**src/rtl/ram_arb_pkg.sv**
```systemverilog
// ram_arb_pkg: shared state/owner enums and the clear fill value for the RAM port arbiter
package ram_arb_pkg;
  typedef enum logic {CLEAR, RUN} arb_state_t;
  typedef enum logic [1:0] {NONE, CPU, DBG} owner_t;
  localparam logic CLEAR_DATA = 1'b0;
endpackage

```
**src/rtl/ram_clear_sweeper.sv**
```systemverilog
// ram_clear_sweeper: walks every RAM address once while en (clk/rst in; address, wren, last, done out)
module ram_clear_sweeper #(
  parameter int ADDR_WIDTH = 10
) (
  input  logic                  clk,
  input  logic                  rst,
  input  logic                  en,
  output logic [ADDR_WIDTH-1:0] address,
  output logic                  wren,
  output logic                  last,
  output logic                  done
);
  logic [ADDR_WIDTH:0] clr_cnt;
  assign address = clr_cnt[ADDR_WIDTH-1:0];
  assign done    = clr_cnt[ADDR_WIDTH];
  assign wren    = en && !done;
  assign last    = wren && (&clr_cnt[ADDR_WIDTH-1:0]);
  always_ff @(posedge clk or posedge rst)
    if (rst) clr_cnt <= '0;
    else if (wren) clr_cnt <= clr_cnt + {{ADDR_WIDTH{1'b0}}, 1'b1};
endmodule

```
**src/rtl/ram_port_arbiter.sv**
```systemverilog
// ram_port_arbiter: clears the RAM after reset, then shares port A between cpu_* and dbg_* requesters (ram_* to RAM, init_done when cleared)
module ram_port_arbiter
  import ram_arb_pkg::*;
#(
  parameter int DATA_WIDTH     = 16,
  parameter int ADDR_WIDTH     = 10,
  parameter int CLEAR_ON_RESET = 1,
  parameter int MAX_DBG_WAIT   = 4
) (
  input  logic                  Clk,
  input  logic                  Reset,
  input  logic                  cpu_req,
  input  logic                  cpu_we,
  input  logic [ADDR_WIDTH-1:0] cpu_addr,
  input  logic [DATA_WIDTH-1:0] cpu_wdata,
  output logic                  cpu_gnt,
  output logic                  cpu_rvalid,
  output logic [DATA_WIDTH-1:0] cpu_rdata,
  input  logic                  dbg_req,
  input  logic                  dbg_we,
  input  logic [ADDR_WIDTH-1:0] dbg_addr,
  input  logic [DATA_WIDTH-1:0] dbg_wdata,
  output logic                  dbg_gnt,
  output logic                  dbg_rvalid,
  output logic [DATA_WIDTH-1:0] dbg_rdata,
  output logic [ADDR_WIDTH-1:0] ram_address,
  output logic [DATA_WIDTH-1:0] ram_data,
  output logic                  ram_wren,
  input  logic [DATA_WIDTH-1:0] ram_q,
  output logic                  init_done
);
  localparam int WW = $clog2(MAX_DBG_WAIT + 1);
  arb_state_t state, state_nxt;
  owner_t rd_owner, owner_nxt;
  logic [WW-1:0] dbg_wait;
  logic [ADDR_WIDTH-1:0] addr_q, clr_addr;
  logic [DATA_WIDTH-1:0] data_q;
  logic clr_wren, clr_last, clr_done, run, starve;
  ram_clear_sweeper #(.ADDR_WIDTH(ADDR_WIDTH)) u_sweep (
    .clk(Clk),
    .rst(Reset),
    .en(state == CLEAR),
    .address(clr_addr),
    .wren(clr_wren),
    .last(clr_last),
    .done(clr_done)
  );
  // Reset gates the combinational outputs so they drop the moment it asserts.
  always_comb begin
    run         = state == RUN && !Reset;
    starve      = dbg_wait >= WW'(MAX_DBG_WAIT);
    cpu_gnt     = run && cpu_req && !(dbg_req && starve);
    dbg_gnt     = run && dbg_req && !cpu_gnt;
    ram_wren    = Reset ? 1'b0 : state == CLEAR ? clr_wren : (cpu_gnt && cpu_we) || (dbg_gnt && dbg_we);
    ram_address = Reset ? '0 : state == CLEAR ? clr_addr : cpu_gnt ? cpu_addr : dbg_gnt ? dbg_addr : addr_q;
    ram_data    = Reset ? '0 : state == CLEAR ? {DATA_WIDTH{CLEAR_DATA}} : cpu_gnt ? cpu_wdata : dbg_gnt ? dbg_wdata : data_q;
    state_nxt   = state == CLEAR && clr_last ? RUN : state;
    owner_nxt   = cpu_gnt && !cpu_we ? CPU : dbg_gnt && !dbg_we ? DBG : NONE;
    cpu_rvalid  = rd_owner == CPU;
    dbg_rvalid  = rd_owner == DBG;
    cpu_rdata   = cpu_rvalid ? ram_q : '0;
    dbg_rdata   = dbg_rvalid ? ram_q : '0;
    init_done   = clr_done || CLEAR_ON_RESET == 0;
  end
  always_ff @(posedge Clk or posedge Reset)
    if (Reset) begin
      state    <= CLEAR_ON_RESET != 0 ? CLEAR : RUN;
      rd_owner <= NONE;
      dbg_wait <= '0;
      addr_q   <= '0;
      data_q   <= '0;
    end else begin
      state    <= state_nxt;
      rd_owner <= owner_nxt;
      dbg_wait <= !dbg_req || dbg_gnt ? '0 : starve ? dbg_wait : dbg_wait + WW'(1);
      addr_q   <= ram_address;
      data_q   <= ram_data;
    end
endmodule

```
**config.mk**
```make
export PLATFORM = asap7
export DESIGN_NAME = ram_port_arbiter
export DESIGN_NICKNAME = d
export VERILOG_FILES = /design/src/rtl/ram_arb_pkg.sv /design/src/rtl/ram_clear_sweeper.sv /design/src/rtl/ram_port_arbiter.sv
export SDC_FILE = /design/constraint.sdc
export NUM_CORES = 1
export LEC_CHECK = 0
export BUFFER_PORTS_ARGS = -buffer_cell BUFx2_ASAP7_75t_R
export CAP_MARGIN = 20
export CORE_MARGIN = 2
export CORE_UTILIZATION = 30
export CORNER = TC
export DETAILED_ROUTE_END_ITERATION = 8
export HOLD_SLACK_MARGIN = 15.0
export MAX_ROUTING_LAYER = M5
export SLEW_MARGIN = 30
export SYNTH_ARGS = -nofsm -noshare
export SYNTH_HDL_FRONTEND = slang
export SYNTH_HIERARCHICAL = 1
export SYNTH_MINIMUM_KEEP_SIZE = 0
export SYNTH_SLANG_ARGS = --single-unit
```
**constraint.sdc**
```tcl
# times in ps, capacitances in fF
create_clock -name Clk -period 330 [get_ports Clk]
set_input_delay 16.5 -clock Clk [delete_from_list [all_inputs] [get_ports Clk]]
set_output_delay 16.5 -clock Clk [all_outputs]
set_load 2 [all_outputs]
```
==> Word level (Yosys, flattened, before mapping) <==
Index checks and enable logic that the tools add are counted.
W data, S select, Z words.
{ "word_totals": {"in_bits": 74, "word_cells": 52, "ff_bits": 43, "output_inout_bits": 64} }
{ "op_classes": {"n_mux": 16, "reduce_logical": 23, "n_eq_ne": 3, "order_cmp": 1, "bitwise_logic": 1, "addsub": 2} }
{ "ops": {"columns": ["op", "n"], "rows": [
  ["$mux W16", 6],
  ["$mux W10", 4],
  ["$logic_and A1 B1 Y1", 13],
  ["$add A11 B1 Y11 const B", 1],
  ["$reduce_and A10 Y1", 1],
  ["$logic_not A1 Y1", 7],
  ["$mux W3", 2],
  ["$mux W2", 2],
  ["$add A3 B1 Y3 const B", 1],
  ["$ge A3 B3 Y1 const B", 1],
  ["$eq A2 B1 Y1 const B", 1],
  ["$eq A2 B2 Y1 const B", 1],
  ["$logic_or A1 B1 Y1", 2],
  ["$mux W1", 2],
  ["$ne A2 B1 Y1 const B", 1],
  ["$not A1 Y1", 1]
]} }

==> Logic depth before layout (Yosys ltp) <==
Gate-level depths: netlist (run 1).
{ "logic_depth": {"ltp_word": 10, "depth_mapped": 7, "ltp_nobuf": 5} }

==> Modules after synthesis <==
Netlist (run 1), hierarchy kept.
{ "modules_own_cells": {"columns": ["module", "area_per_inst_um2", "seq_area_each_um2", "n_inst", "cells_each"], "rows": [
  ["ram_port_arbiter", 31.609, 12.131, 1, 245],
  ["ram_clear_sweeper", 8.194, 4.170, 1, 53]
]} }

==> Least setup slack after synthesis (run 1) <==
OpenSTA, ideal clock, no wires.
{ "synth_timing": {"path_type": "register to register", "from": "reg dbg_wait[2]", "to": "reg data_q[11]", "n_path_buf": 2, "synth_period_minus_slack_ps": 292.0, "arrival_time_ps": 264.1, "required_time_ps": 302.1, "setup_slack_ps": 38.0, "stages_incl_launch_ff": 7, "setup_time_ps": 27.9, "cell_sequence": "DFFASRHQNx1 > BUFx6f > AOI211x1 > NAND2x2 > BUFx6f > AO221x1 > OA211x2"} }
{ "synth_via": {"elab_chain_len": 10} }
{ "synth_rtl": {"columns": ["item", "line", "source"], "rows": [
  ["start: declaration", "ram_port_arbiter.sv:35", "logic [WW-1:0] dbg_wait;"],
  ["start signal: assignment", "ram_port_arbiter.sv:75", "dbg_wait <= !dbg_req || dbg_gnt ? '0 : starve ? dbg_wait : dbg_wait + WW'(1);"],
  ["$ge A3 B3 Y1 (*)", "ram_port_arbiter.sv:51", "starve = dbg_wait >= WW'(MAX_DBG_WAIT);"],
  ["$logic_and A1 B1 Y1 (*)", "ram_port_arbiter.sv:52", "cpu_gnt = run && cpu_req && !(dbg_req && starve);"],
  ["$logic_not A1 Y1 (*)", "ram_port_arbiter.sv:52", null],
  ["$logic_and A1 B1 Y1 (*)", "ram_port_arbiter.sv:52", null],
  ["$logic_not A1 Y1", "ram_port_arbiter.sv:53", "dbg_gnt = run && dbg_req && !cpu_gnt;"],
  ["$logic_and A1 B1 Y1", "ram_port_arbiter.sv:53", null],
  ["$mux W16", "ram_port_arbiter.sv:56", "ram_data = Reset ? '0 : state == CLEAR ? {DATA_WIDTH{CLEAR_DATA}} : cpu_gnt ? cpu_wdata : dbg_gnt ? dbg_wdata ..."],
  ["$mux W16 (*) (3 in series)", "ram_port_arbiter.sv:56", null],
  ["named net ram_data[11]", "ram_port_arbiter.sv:27", "output logic [DATA_WIDTH-1:0] ram_data,"],
  ["end signal: assignment", "ram_port_arbiter.sv:77", "data_q <= ram_data;"],
  ["end: declaration", "ram_port_arbiter.sv:37", "logic [DATA_WIDTH-1:0] data_q;"]
]} }
The timed path passes the listed nets; every way through them passes the cells marked *.
A chain may end at the register's enable or synchronous reset.

==> Worst setup path in the final report (run 1) <==
{ "layout_timing": {"from": "reg state", "to": "out ram_data[5]"} }
{ "layout_via": {"elab_chain_len": 9, "word_cells_on_any_way": 10, "cone_classes": "mux: 4; reduce/logical: 6"} }
{ "layout_rtl": {"columns": ["item", "line", "source"], "rows": [
  ["start: declaration", "ram_port_arbiter.sv:33", "arb_state_t state, state_nxt;"],
  ["start signal: assignment", "ram_port_arbiter.sv:67", "state <= CLEAR_ON_RESET != 0 ? CLEAR : RUN;"],
  ["start signal: assignment", "ram_port_arbiter.sv:73", "state <= state_nxt;"],
  ["$logic_and A1 B1 Y1", "ram_port_arbiter.sv:50", "run = state == RUN && !Reset;"],
  ["$logic_and A1 B1 Y1 (2 in series)", "ram_port_arbiter.sv:52", null],
  ["$logic_not A1 Y1", "ram_port_arbiter.sv:53", null],
  ["$logic_and A1 B1 Y1", "ram_port_arbiter.sv:53", null],
  ["$mux W16 (2 in series)", "ram_port_arbiter.sv:56", null],
  ["$mux W16 (*) (2 in series)", "ram_port_arbiter.sv:56", null],
  ["end: declaration", "ram_port_arbiter.sv:27", null]
]} }
Mark *: on every way between the ends. The rest lies on a longest branch, timed or not.

==> flow_summary.html, run 1 <==
<table>
<tr><th>Metric</th><th>Value</th></tr>
<tr><th colspan="2">Status</th></tr>
<tr><td>Outcome</td><td>finished with violations</td></tr>
<tr><td>Failing checks</td><td>setup timing</td></tr>
<tr><th colspan="2">Power and ir drop</th></tr>
<tr><td>P per Cell Area</td><td>3970 mW/mm^2</td></tr>
<tr><td>Total Power Consumption</td><td>0.000245 W</td></tr>
<tr><td>Leakage Power</td><td>60.9 nW</td></tr>
<tr><td>Worst vdd ir</td><td>1760 uV</td></tr>
<tr><th colspan="2">Layout</th></tr>
<tr><td>Net count, final</td><td>615</td></tr>
<tr><td>Final Core Density</td><td>47.6%</td></tr>
<tr><td>Most common cell after layout, fill and taps aside</td><td>BUFx2</td></tr>
<tr><td>Proportion of layout cells with a drive suffix above 1</td><td>50.7%</td></tr>
<tr><td>Synthesis-to-finish area growth</td><td>55.3%</td></tr>
<tr><td>Most frequent cells in the layout</td><td>171 x BUFx2, 57 x INVx1, 46 x AND3x1</td></tr>
<tr><td>Area of all placed cells without fillers</td><td>61.8 sq um</td></tr>
<tr><td>Number of antenna repair diodes</td><td>0</td></tr>
<tr><th colspan="2">Placement</th></tr>
<tr><td>Weighted congestion at the end of routability-driven global placement</td><td>0.593</td></tr>
<tr><td>IO buf count</td><td>137</td></tr>
<tr><td>DP Worst Slack</td><td>40.0 ps</td></tr>
<tr><td>Final HPWL DP</td><td>958 um</td></tr>
<tr><td>Post-detailed-placement cell area</td><td>52.8 sq um</td></tr>
<tr><th colspan="2">Detailed routing</th></tr>
<tr><td>Overall via count from detail_route</td><td>3861</td></tr>
<tr><td>Total routed wirelength</td><td>1.29 mm</td></tr>
<tr><td>Routed length per instance</td><td>2.07 um</td></tr>
<tr><td>Detailed-route vias per instance</td><td>6.17</td></tr>
<tr><td>Top metal layer carrying routed signals</td><td>M5</td></tr>
<tr><td>Routed M3 length</td><td>579 um</td></tr>
<tr><td>Number of detailed-route iterations in the first pass</td><td>4</td></tr>
<tr><td>M4 WL</td><td>119 um</td></tr>
<tr><td>Number of violations reported at the end of detailed-routing iteration 0</td><td>123</td></tr>
<tr><td>Detailed-routing wirelength on M2</td><td>468 um</td></tr>
<tr><td>DRC</td><td>0</td></tr>
<tr><td>Routed Antenna Nets</td><td>0</td></tr>
<tr><th colspan="2">Timing</th></tr>
<tr><td>Fin crit period</td><td>336 ps</td></tr>
<tr><td>Final period util</td><td>102%</td></tr>
<tr><td>Unrepaired setup endpoints after global routing</td><td>true</td></tr>
<tr><td>Max-slew violation count</td><td>0</td></tr>
<tr><td>Setup violations, final</td><td>20</td></tr>
<tr><td>Highest achievable clock rate</td><td>2.98 GHz</td></tr>
<tr><td>WHS</td><td>15.9 ps</td></tr>
<tr><td>Max_slew headroom</td><td>62.6%</td></tr>
<tr><td>Skew final</td><td>3.05 ps</td></tr>
<tr><td>Worst-case setup margin in the final layout</td><td>-6.10 ps</td></tr>
<tr><td>Worst slew pin tran</td><td>120 ps</td></tr>
<tr><td>Final Hold Violating Endpoints</td><td>0</td></tr>
<tr><th colspan="2">CTS</th></tr>
<tr><td>Maximum number of buffers from clock root to sink</td><td>2</td></tr>
<tr><td>Clock sinks</td><td>43</td></tr>
<tr><td>Clock transition at the registers of the reported paths</td><td>27 ps</td></tr>
<tr><td>Number of levels the H-tree was split into</td><td>2</td></tr>
<tr><td>Total clock buffers created by CTS</td><td>5</td></tr>
<tr><td>Latest clock arrival within the worst-skew pair</td><td>58 ps</td></tr>
<tr><td>Buffer cell driving the clock tree root</td><td>BUFx4</td></tr>
<tr><td>TritonCTS clock tree</td><td>built</td></tr>
<tr><th colspan="2">Synth</th></tr>
<tr><td>Cell type with the largest total area after synthesis</td><td>DFFASRHQNx1</td></tr>
<tr><td>Area of the mapped netlist</td><td>39.8 sq um</td></tr>
<tr><td>Post-synthesis sequential element count</td><td>43</td></tr>
<tr><td>Fraction of synthesized cell area taken by the top area cell type</td><td>41.0%</td></tr>
<tr><td>Top cells by area, synth</td><td>DFFASRHQNx1 41%, AND3x1 10%, OA211x2 8.5%</td></tr>
<tr><td>Synthesized area per cell</td><td>0.134 sq um</td></tr>
<tr><td>Cells after synthesis</td><td>298</td></tr>
<tr><td>Number of different library cells in the post-synthesis netlist</td><td>26</td></tr>
<tr><td>Proportion of synthesized chip area in sequential cells</td><td>41.0%</td></tr>
<tr><td>Count of yosys warnings during synthesis</td><td>33</td></tr>
<tr><th colspan="2">Worst setup path</th></tr>
<tr><td>Worst-path maximum fanout</td><td>12</td></tr>
<tr><td>Crit Path Category</td><td>reg2out</td></tr>
<tr><td>Startpoint type of the worst setup path</td><td>flip-flop</td></tr>
<tr><td>Critical Path, Cell by Cell</td><td>NOR2x1 &gt; OA211x2 &gt; BUFx6f &gt; AO221x1 &gt; OA211x2 &gt; BUFx6f</td></tr>
<tr><td>Worst-path cell with the longest stage delay</td><td>DFFASRHQNx1</td></tr>
<tr><td>Data arrival time of the worst path</td><td>320 ps</td></tr>
<tr><td>Worst path required time</td><td>314 ps</td></tr>
<tr><td>Largest stage delay on the critical path</td><td>74 ps</td></tr>
<tr><td>CP endpoint kind</td><td>output pin</td></tr>
<tr><th colspan="2">Floorplan</th></tr>
<tr><td>Area inside the core boundary</td><td>130 sq um</td></tr>
<tr><td>I/O pin total</td><td>138</td></tr>
<tr><td>Initial core utilization</td><td>30.7%</td></tr>
<tr><td>Floorplan die width</td><td>15.5 um</td></tr>
<tr><td>Overall die area</td><td>241 sq um</td></tr>
<tr><td>Die height</td><td>15.5 um</td></tr>
<tr><td>Row count</td><td>42</td></tr>
<tr><th colspan="2">Run</th></tr>
<tr><td>Reported max-cap violation count</td><td>0</td></tr>
<tr><th colspan="2">Global route</th></tr>
<tr><td>Total routing resource utilization after global routing</td><td>8.16%</td></tr>
<tr><td>GRT overflow</td><td>0</td></tr>
<tr><td>Number of global-route vias before repair</td><td>3740</td></tr>
<tr><td>First-pass GRT wire length</td><td>1.96 mm</td></tr>
<tr><td>Largest net degree at the start of global routing</td><td>44</td></tr>
<tr><th colspan="2">Min path</th></tr>
<tr><td>Type of the most critical hold path</td><td>in2reg</td></tr>
</table>
[what timing repair did]
item / CTS / global route
hold buffers: 59 / 2
hold endpoints to repair: 72 / 2
pin swaps: 11 / 10
gates resized for setup: 45 / 18
setup buffers: 8 / 3
setup endpoints to repair: 27 / 27
gates cloned: 1 / 0
[worst paths after layout]
| path | cells after the start | end | start | slack, ps |
|---|---|---|---|---|
| max | 6 | ram_data[5] | state | -6 |
| max reg2reg | 6 | data_q[5] | state | 61 |
| min in group asynchronous | 4 | u_sweep/clr_cnt[7] | Reset | 18 |
| max in group asynchronous | 4 | addr_q[4] | Reset | 272 |
| min | 5 | rd_owner[1] | dbg_we | 16 |
| min reg2reg | 1 | u_sweep/clr_cnt[10] | u_sweep/clr_cnt[10] | 67 |
[power breakdown]
group | internal (W) | switching [W]
Clock | 0.0000515 | 0.0000526
Sequential | 0.0000912 | 0.00000134
Combinational | 0.0000256 | 0.0000230
Total | 0.000168 | 0.0000769
[cell families (layout without fill, tap and decap cells)]
family | count (synthesis) | after routing | share of synthesized area [%]
DFF | 43 | 43 | 41.0
buffers and inverters | 83 | 285 | 11.8
xor gates and xnor gates | 8 | 8 | 3.41
other | 2 | 43 | 0.220
AOI/OAI and AO/OA | 78 | 78 | 24.6
and+or+nand+nor | 84 | 85 | 19.0
[per-layer routing]
layer	vias up	global-route usage [%]
M5	0	3.98
M4	94	1.72
M2	2023	13.4
M6	0	-
M7	-	-
M3	280	11.7
M1	1464	-
[synthesized netlist by cell type (all sizes together)]
cell type   n
AO221      14
AOI211     11
OR5         2
BUF        26
TIEHI       2
NAND2      13
AOI21       4
NOR2        3
OA211      29
DFFASRHQN  43
OR2         1
INV        57
AND2        6
OA21        4
AND3       46
AO21       10
OAI21       5
XNOR2       8
OR3         8
OR4         5
AO32        1
[area by class of cell]
cell class	instances	area, sq um
fillers	681	68.0
multi-input cells	171	19.0
repair buffers	220	18.8
flip-flops and latches	43	16.3
inverters	57	2.49
well taps	84	2.45
tie cells	43	1.88
clock buffers	7	0.889
clock inverters	1	0.0729
[sequential cells by signal, indices dropped and copies added (netlist names)]
name,count
addr_q,10
data_q,16
dbg_wait,3
state,1
rd_owner,2
u_sweep/clr_cnt,11
[stage by stage]
stage	instances	TNS, ps
6_report	626	-59.4
5_1_grt	626	-348
4_1_cts	621	-35.1
3_5_place_dp	545	0
3_3_place_gp	545	0
2_1_floorplan	339	0
[worst max-delay path: cells and delay by family, from the launching register on]
| family | cells | cell delay, ps |
|---|---|---|
| DFF | 1 | 74 |
| buffers and inverters | 2 | 45 |
| and+or+nand+nor | 1 | 22 |
| AOI/OAI and AO/OA | 3 | 118 |
Note: power is estimated with default switching activity, not from simulation.
==> run 2: changes to the inputs <==
Settings changed: SKIP_LAST_GASP set to 1.
==> flow_summary.html, run 2 (synthesis gave the netlist of run 1 again) <==
<table>
<tr><th>Metric</th><th>Value</th></tr>
<tr><th colspan="2">Timing</th></tr>
<tr><td>WHS</td><td>15.9 ps</td></tr>
<tr><td>Highest achievable clock rate</td><td>2.96 GHz</td></tr>
<tr><td>Worst-case setup margin in the final layout</td><td>-7.81 ps</td></tr>
<tr><td>Final Hold Violating Endpoints</td><td>0</td></tr>
<tr><td>Max_slew headroom</td><td>62.7%</td></tr>
<tr><td>Final period util</td><td>102%</td></tr>
<tr><td>Unrepaired setup endpoints after global routing</td><td>true</td></tr>
<tr><td>Skew final</td><td>3.39 ps</td></tr>
<tr><td>Worst slew pin tran</td><td>119 ps</td></tr>
<tr><td>Setup violations, final</td><td>18</td></tr>
<tr><td>Max-slew violation count</td><td>0</td></tr>
<tr><td>Fin crit period</td><td>338 ps</td></tr>
<tr><th colspan="2">Global route</th></tr>
<tr><td>First-pass GRT wire length</td><td>1.95 mm</td></tr>
<tr><td>Number of global-route vias before repair</td><td>3715</td></tr>
<tr><td>Total routing resource utilization after global routing</td><td>8.12%</td></tr>
<tr><td>Largest net degree at the start of global routing</td><td>44</td></tr>
<tr><td>GRT overflow</td><td>0</td></tr>
<tr><th colspan="2">Worst setup path</th></tr>
<tr><td>Most used cell, CP</td><td>OA211x2</td></tr>
<tr><td>Worst-path cell with the longest stage delay</td><td>DFFASRHQNx1</td></tr>
<tr><td>Worst-path maximum fanout</td><td>12</td></tr>
<tr><td>Data arrival time of the worst path</td><td>321 ps</td></tr>
<tr><td>CP endpoint kind</td><td>output pin</td></tr>
<tr><td>Cell class contributing the biggest share of worst-path delay</td><td>compound AO/OA/AOI/OAI gates</td></tr>
<tr><td>Largest stage delay on the critical path</td><td>74 ps</td></tr>
<tr><td>Worst path required time</td><td>314 ps</td></tr>
<tr><td>Crit Path Category</td><td>reg2out</td></tr>
<tr><td>Setup slack, reg-to-reg</td><td>65 ps</td></tr>
<tr><td>Sum of buffers and inverters on the critical path</td><td>2</td></tr>
<tr><td>Critical Path, Cell by Cell</td><td>NOR2x1 &gt; OA211x2 &gt; BUFx6f &gt; AO221x1 &gt; OA211x2 &gt; BUFx2</td></tr>
<tr><td>Startpoint type of the worst setup path</td><td>flip-flop</td></tr>
<tr><th colspan="2">Power and ir drop</th></tr>
<tr><td>Worst vdd ir</td><td>1760 uV</td></tr>
<tr><td>Leakage Power</td><td>58.1 nW</td></tr>
<tr><td>P per Cell Area</td><td>4000 mW/mm^2</td></tr>
<tr><th colspan="2">Detailed routing</th></tr>
<tr><td>M4 WL</td><td>119 um</td></tr>
<tr><td>Number of detailed-route iterations in the first pass</td><td>4</td></tr>
<tr><td>Routed M3 length</td><td>569 um</td></tr>
<tr><td>Number of violations reported at the end of detailed-routing iteration 0</td><td>112</td></tr>
<tr><td>Overall via count from detail_route</td><td>3904</td></tr>
<tr><td>Total routed wirelength</td><td>1.28 mm</td></tr>
<tr><td>Detailed-routing wirelength on M2</td><td>472 um</td></tr>
<tr><td>Routed length per instance</td><td>2.04 um</td></tr>
<tr><td>Routed Antenna Nets</td><td>0</td></tr>
<tr><td>Detailed-route vias per instance</td><td>6.20</td></tr>
<tr><td>DRC</td><td>0</td></tr>
<tr><td>Top metal layer carrying routed signals</td><td>M5</td></tr>
<tr><th colspan="2">Placement</th></tr>
<tr><td>Weighted congestion at the end of routability-driven global placement</td><td>0.593</td></tr>
<tr><td>IO buf count</td><td>137</td></tr>
<tr><td>Final HPWL DP</td><td>958 um</td></tr>
<tr><td>Post-detailed-placement cell area</td><td>52.8 sq um</td></tr>
<tr><th colspan="2">Layout</th></tr>
<tr><td>Number of antenna repair diodes</td><td>0</td></tr>
<tr><td>Area of all placed cells without fillers</td><td>61.2 sq um</td></tr>
<tr><td>Net count, final</td><td>619</td></tr>
<tr><td>Most common cell after layout, fill and taps aside</td><td>BUFx2</td></tr>
<tr><td>Max FFs per register</td><td>16</td></tr>
<tr><td>Filler Cell Count</td><td>685</td></tr>
<tr><td>Synthesis-to-finish area growth</td><td>53.7%</td></tr>
<tr><td>Proportion of layout cells with a drive suffix above 1</td><td>51.1%</td></tr>
<tr><td>Most flops, register</td><td>data_q</td></tr>
<tr><td>Most frequent cells in the layout</td><td>186 x BUFx2, 57 x INVx1, 46 x AND3x1</td></tr>
<tr><td>Multi-input logic area</td><td>19.0 sq um</td></tr>
<tr><td>Storage cell area</td><td>16.3 sq um</td></tr>
<tr><td>Registers with the most flip-flops</td><td>data_q (16), u_sweep/clr_cnt (11), addr_q (10)</td></tr>
<tr><th colspan="2">Run</th></tr>
<tr><td>Reported max-cap violation count</td><td>0</td></tr>
<tr><th colspan="2">CTS</th></tr>
<tr><td>Clock sinks</td><td>43</td></tr>
<tr><td>Number of levels the H-tree was split into</td><td>2</td></tr>
<tr><td>Clock transition at the registers of the reported paths</td><td>27 ps</td></tr>
<tr><td>Maximum number of buffers from clock root to sink</td><td>2</td></tr>
<tr><td>Buffer cell driving the clock tree root</td><td>BUFx4</td></tr>
<tr><td>TritonCTS clock tree</td><td>built</td></tr>
<tr><td>Latest clock arrival within the worst-skew pair</td><td>58 ps</td></tr>
<tr><td>Total clock buffers created by CTS</td><td>5</td></tr>
<tr><th colspan="2">Floorplan</th></tr>
<tr><td>Row count</td><td>42</td></tr>
<tr><td>Initial core utilization</td><td>30.7%</td></tr>
<tr><td>Die height</td><td>15.5 um</td></tr>
<tr><td>Floorplan die width</td><td>15.5 um</td></tr>
<tr><td>Overall die area</td><td>241 sq um</td></tr>
<tr><td>Area inside the core boundary</td><td>130 sq um</td></tr>
<tr><td>I/O pin total</td><td>138</td></tr>
<tr><th colspan="2">Status</th></tr>
<tr><td>Failing checks</td><td>setup timing</td></tr>
<tr><td>Outcome</td><td>finished with violations</td></tr>
<tr><th colspan="2">Min path</th></tr>
<tr><td>Type of the most critical hold path</td><td>in2reg</td></tr>
</table>
-- run 2: changes by cell type in the layout (fill, tap and decap cells not counted), sizes merged --
| cell | delta |
|---|---|
| BUF | +4 |
-- run 2: power by group --
group,switching (W),internal (W)
clock,0.0000522,0.0000515
sequential,0.00000133,0.0000912
combinational,0.0000229,0.0000256
-- run 2: what timing repair did --
| item | 4_1_cts | 5_1_grt |
|---|---|---|
| hold buffers | 63 | 2 |
| setup buffers | 8 | 3 |
| pin swaps | 7 | 11 |
| setup endpoints to repair | 27 | 27 |
| hold endpoints to repair | 72 | 2 |
| gates cloned | 1 | 0 |
| gates resized for setup | 22 | 17 |
-- run 2: path summary, 6_finish.rpt --
check	start	end	cells past startpoint
max	state	ram_data[5]	6
min	dbg_we	rd_owner[1]	5
max reg2reg	state	data_q[2]	6
min reg2reg	u_sweep/clr_cnt[10]	u_sweep/clr_cnt[10]	1
max in group asynchronous	Reset	addr_q[4]	4
min in group asynchronous	Reset	u_sweep/clr_cnt[7]	4
-- run 2: area by class of cell --
class                      count  share of cell area (%)
sequential                    43                    26.6
timing repair buffer         224                    29.6
inverter                      57                    4.07
clock inverter                 1                   0.119
multi-input combinational    171                    31.0
tie                           43                    3.07
clock buffer                   7                    1.45
tap                           84                    4.00
-- run 2: per-layer routing --
layer	vias up	GRT usage, %
M4	92	1.68
M5	0	3.92
M3	298	11.6
M6	0	-
M1	1472	-
M2	2042	13.4
M7	-	-
-- run 2: stage by stage --
step,setup WS [ps],power (W),setup TNS [ps],utilization [%],cells
detailed placement,40.0,0.000132,0,40.7,545
global placement,44.4,0.000131,0,40.7,545
CTS,-5.35,0.000246,-59.6,46.3,625
global route,-19.0,0.000254,-371,47.1,630
finish,-7.81,0.000245,-82.3,47.1,630
floorplan,38.0,0.000113,0,-,339
-- run 2: tightest hold or removal path: cells and delay by family --
family        cells  cell delay (ps)
simple gates      1                9
buf+inv           4               67
==> run 3: changes to the inputs <==
Settings changed: ABC_AREA set to 1.
==> flow_summary.html, run 3 <==
<table>
<tr><th>Metric</th><th>Value</th></tr>
<tr><th colspan="2">Detailed routing</th></tr>
<tr><td>Routed length per instance</td><td>1.96 um</td></tr>
<tr><td>DRC</td><td>0</td></tr>
<tr><td>Routed Antenna Nets</td><td>0</td></tr>
<tr><td>Total routed wirelength</td><td>1.43 mm</td></tr>
<tr><td>Overall via count from detail_route</td><td>4271</td></tr>
<tr><td>Number of detailed-route iterations in the first pass</td><td>3</td></tr>
<tr><td>Number of violations reported at the end of detailed-routing iteration 0</td><td>50</td></tr>
<tr><td>Detailed-route vias per instance</td><td>5.84</td></tr>
<tr><th colspan="2">CTS</th></tr>
<tr><td>Clock transition at the registers of the reported paths</td><td>27 ps</td></tr>
<tr><td>Latest clock arrival within the worst-skew pair</td><td>58 ps</td></tr>
<tr><td>Clock sinks</td><td>43</td></tr>
<tr><td>Number of levels the H-tree was split into</td><td>2</td></tr>
<tr><td>TritonCTS clock tree</td><td>built</td></tr>
<tr><td>Buffer cell driving the clock tree root</td><td>BUFx4</td></tr>
<tr><td>Total clock buffers created by CTS</td><td>5</td></tr>
<tr><td>Maximum number of buffers from clock root to sink</td><td>2</td></tr>
<tr><th colspan="2">Synth</th></tr>
<tr><td>Post-synth top cells</td><td>65 x AOI21x1, 43 x DFFASRHQNx1, 38 x OAI21x1</td></tr>
<tr><td>Leading register cell type out of synthesis</td><td>DFFASRHQNx1</td></tr>
<tr><td>Fraction of synthesized cell area taken by the top area cell type</td><td>36.5%</td></tr>
<tr><td>Cells after synthesis</td><td>326</td></tr>
<tr><td>Top cells by area, synth</td><td>DFFASRHQNx1 37%, AOI21x1 17%, OAI21x1 9.9%</td></tr>
<tr><td>Post-synthesis sequential element count</td><td>43</td></tr>
<tr><td>Number of different library cells in the post-synthesis netlist</td><td>28</td></tr>
<tr><td>Synthesized area per cell</td><td>0.137 sq um</td></tr>
<tr><td>Count of yosys warnings during synthesis</td><td>33</td></tr>
<tr><td>Top-count cell post-synth</td><td>AOI21x1</td></tr>
<tr><td>Cell type with the largest total area after synthesis</td><td>DFFASRHQNx1</td></tr>
<tr><td>Async S/R FF share, synth</td><td>100%</td></tr>
<tr><td>Area of the mapped netlist</td><td>44.6 sq um</td></tr>
<tr><td>Proportion of synthesized chip area in sequential cells</td><td>36.5%</td></tr>
<tr><th colspan="2">Min path</th></tr>
<tr><td>Terminating pin of the worst hold path</td><td>rd_owner[0]</td></tr>
<tr><td>Start point of the worst hold path</td><td>cpu_we</td></tr>
<tr><td>Worst hold path cell count</td><td>5</td></tr>
<tr><td>Type of the most critical hold path</td><td>in2reg</td></tr>
<tr><th colspan="2">Layout</th></tr>
<tr><td>Post-Layout Cell Count</td><td>731</td></tr>
<tr><td>Synthesis-to-finish area growth</td><td>56.8%</td></tr>
<tr><td>Most frequent cells in the layout</td><td>272 x BUFx2, 65 x AOI21x1, 43 x DFFASRHQNx1, 43 x TIEHIx1, 38 x OAI21x1</td></tr>
<tr><td>Most flops, register</td><td>data_q</td></tr>
<tr><td>Registers with the most flip-flops</td><td>data_q (16), u_sweep/clr_cnt (11), addr_q (10)</td></tr>
<tr><td>Net count, final</td><td>716</td></tr>
<tr><td>Proportion of layout cells with a drive suffix above 1</td><td>52.3%</td></tr>
<tr><td>Area of all placed cells without fillers</td><td>69.9 sq um</td></tr>
<tr><td>Most common cell after layout, fill and taps aside</td><td>BUFx2</td></tr>
<tr><td>Max FFs per register</td><td>16</td></tr>
<tr><td>Number of antenna repair diodes</td><td>0</td></tr>
<tr><th colspan="2">Floorplan</th></tr>
<tr><td>Row count</td><td>44</td></tr>
<tr><td>Initial core utilization</td><td>31.0%</td></tr>
<tr><td>Area inside the core boundary</td><td>144 sq um</td></tr>
<tr><td>Die height</td><td>16.2 um</td></tr>
<tr><td>Overall die area</td><td>262 sq um</td></tr>
<tr><td>Floorplan die width</td><td>16.2 um</td></tr>
<tr><td>I/O pin total</td><td>138</td></tr>
<tr><th colspan="2">Worst setup path</th></tr>
<tr><td>Worst-path maximum fanout</td><td>25</td></tr>
<tr><td>FF-to-FF Start</td><td>state</td></tr>
<tr><td>Startpoint type of the worst setup path</td><td>flip-flop</td></tr>
<tr><td>CP endpoint kind</td><td>output pin</td></tr>
<tr><td>Number of cells on the worst reg-to-reg path</td><td>8</td></tr>
<tr><td>Reg2Reg Capture Point</td><td>dbg_wait[2]</td></tr>
<tr><td>Crit Path Category</td><td>reg2out</td></tr>
<tr><td>Worst path required time</td><td>314 ps</td></tr>
<tr><td>Data arrival time of the worst path</td><td>304 ps</td></tr>
<tr><td>Setup slack, reg-to-reg</td><td>68 ps</td></tr>
<tr><th colspan="2">Global route</th></tr>
<tr><td>Largest net degree at the start of global routing</td><td>44</td></tr>
<tr><td>First-pass GRT wire length</td><td>2.14 mm</td></tr>
<tr><td>Number of global-route vias before repair</td><td>4142</td></tr>
<tr><td>Total routing resource utilization after global routing</td><td>8.16%</td></tr>
<tr><td>GRT overflow</td><td>0</td></tr>
<tr><th colspan="2">Placement</th></tr>
<tr><td>Post-detailed-placement cell area</td><td>58.1 sq um</td></tr>
<tr><td>IO buf count</td><td>137</td></tr>
<tr><td>Inst Count DP</td><td>578</td></tr>
<tr><td>Final HPWL DP</td><td>1.04 mm</td></tr>
<tr><td>Weighted congestion at the end of routability-driven global placement</td><td>0.631</td></tr>
<tr><td>DP Worst Slack</td><td>39.1 ps</td></tr>
<tr><th colspan="2">Timing</th></tr>
<tr><td>Max_slew headroom</td><td>59.0%</td></tr>
<tr><td>Max-slew violation count</td><td>0</td></tr>
<tr><td>Unrepaired setup endpoints after global routing</td><td>false</td></tr>
<tr><td>Worst slew pin tran</td><td>131 ps</td></tr>
<tr><td>Final total negative setup slack</td><td>0 ps</td></tr>
<tr><td>Fin crit period</td><td>320 ps</td></tr>
<tr><td>Final period util</td><td>97.1%</td></tr>
<tr><td>WHS</td><td>19.1 ps</td></tr>
<tr><td>Final Hold Violating Endpoints</td><td>0</td></tr>
<tr><td>Skew final</td><td>3.74 ps</td></tr>
<tr><td>Setup violations, final</td><td>0</td></tr>
<tr><td>Worst-case setup margin in the final layout</td><td>9.68 ps</td></tr>
<tr><td>Highest achievable clock rate</td><td>3.12 GHz</td></tr>
<tr><th colspan="2">Run</th></tr>
<tr><td>Reported max-cap violation count</td><td>0</td></tr>
<tr><th colspan="2">Power and ir drop</th></tr>
<tr><td>Leakage Power</td><td>63.4 nW</td></tr>
<tr><td>Worst vdd ir</td><td>1700 uV</td></tr>
<tr><td>P per Cell Area</td><td>4230 mW/mm^2</td></tr>
<tr><th colspan="2">Status</th></tr>
<tr><td>Outcome</td><td>finished, final reports clean</td></tr>
</table>
run 3: cell families after synthesis:
family,share of synthesized area [%]
AND/OR/NAND/NOR,20.9
AO/OA/AOI/OAI,31.7
XOR/XNOR,2.22
buffers and inverters,8.43
other,0.196
flip-flops,36.5
run 3: per-layer routing:
layer  vias to the layer above  global-route usage, %  routed length (um)  part of all wire, %
M6                           0                      -                   0                    0
M7                           -                      -                   0                    0
M3                         236                   12.3                 657                   46
M1                        1675                      -                   -                    -
M5                           0                   2.26                  79                  5.5
M4                          63                   2.27                 122                  8.5
M2                        2297                   13.7                 570                   40
run 3: report_power, final:
group	switching (W)	internal (W)
Combinational	0.0000552	0.0000462
Sequential	0.00000567	0.000101
Clock	0.0000563	0.0000316
run 3: cell type report:
cell class                      count  area (sq um)
Sequential cell                    43          16.3
Clock inverter                      3         0.233
Tie cell                           43          1.88
Timing Repair Buffer              293          22.1
Fill cell                         722          73.8
Multi-Input combinational cell    216          24.5
Clock buffer                        5         0.510
Tap cell                           88          2.57
Inverter                           40          1.90
run 3: what timing repair did:
item | CTS | global route
cloned | 0 | 2
hold buffers | 119 | 15
pin swaps | 0 | 3
setup buffers | 2 | 7
setup endpoints to repair | 26 | 27
resized for setup | 11 | 4
endpoints found under the hold margin | 55 | 9
run 3: how the worst max path moves through the flow:
stage          startpoint             end  depth (start not counted)
6_report            state    ram_data[14]                          6
3_5_place_dp        state  ram_address[6]                          7
3_3_place_gp        state  ram_address[6]                          7
2_1_floorplan       state       addr_q[0]                          8
5_1_grt             state    ram_data[10]                          7
4_1_cts             state    ram_data[10]                          6
run 3: metrics by stage:
stage	power [W]	utilization [%]
6_report	0.000296	48.7
3_3_place_gp	0.000188	40.4
2_1_floorplan	0.000163	-
3_5_place_dp	0.000188	40.4
4_1_cts	0.000291	47.3
5_1_grt	0.000307	48.7
run 3: worst max-delay path, stage by stage (launching register included):
cell and delay, ps:
DFFASRHQNx1 74, BUFx6f 29, NOR3x1 19, BUFx6f 29, AO21x1 36, AOI21x1 15, BUFx2 25
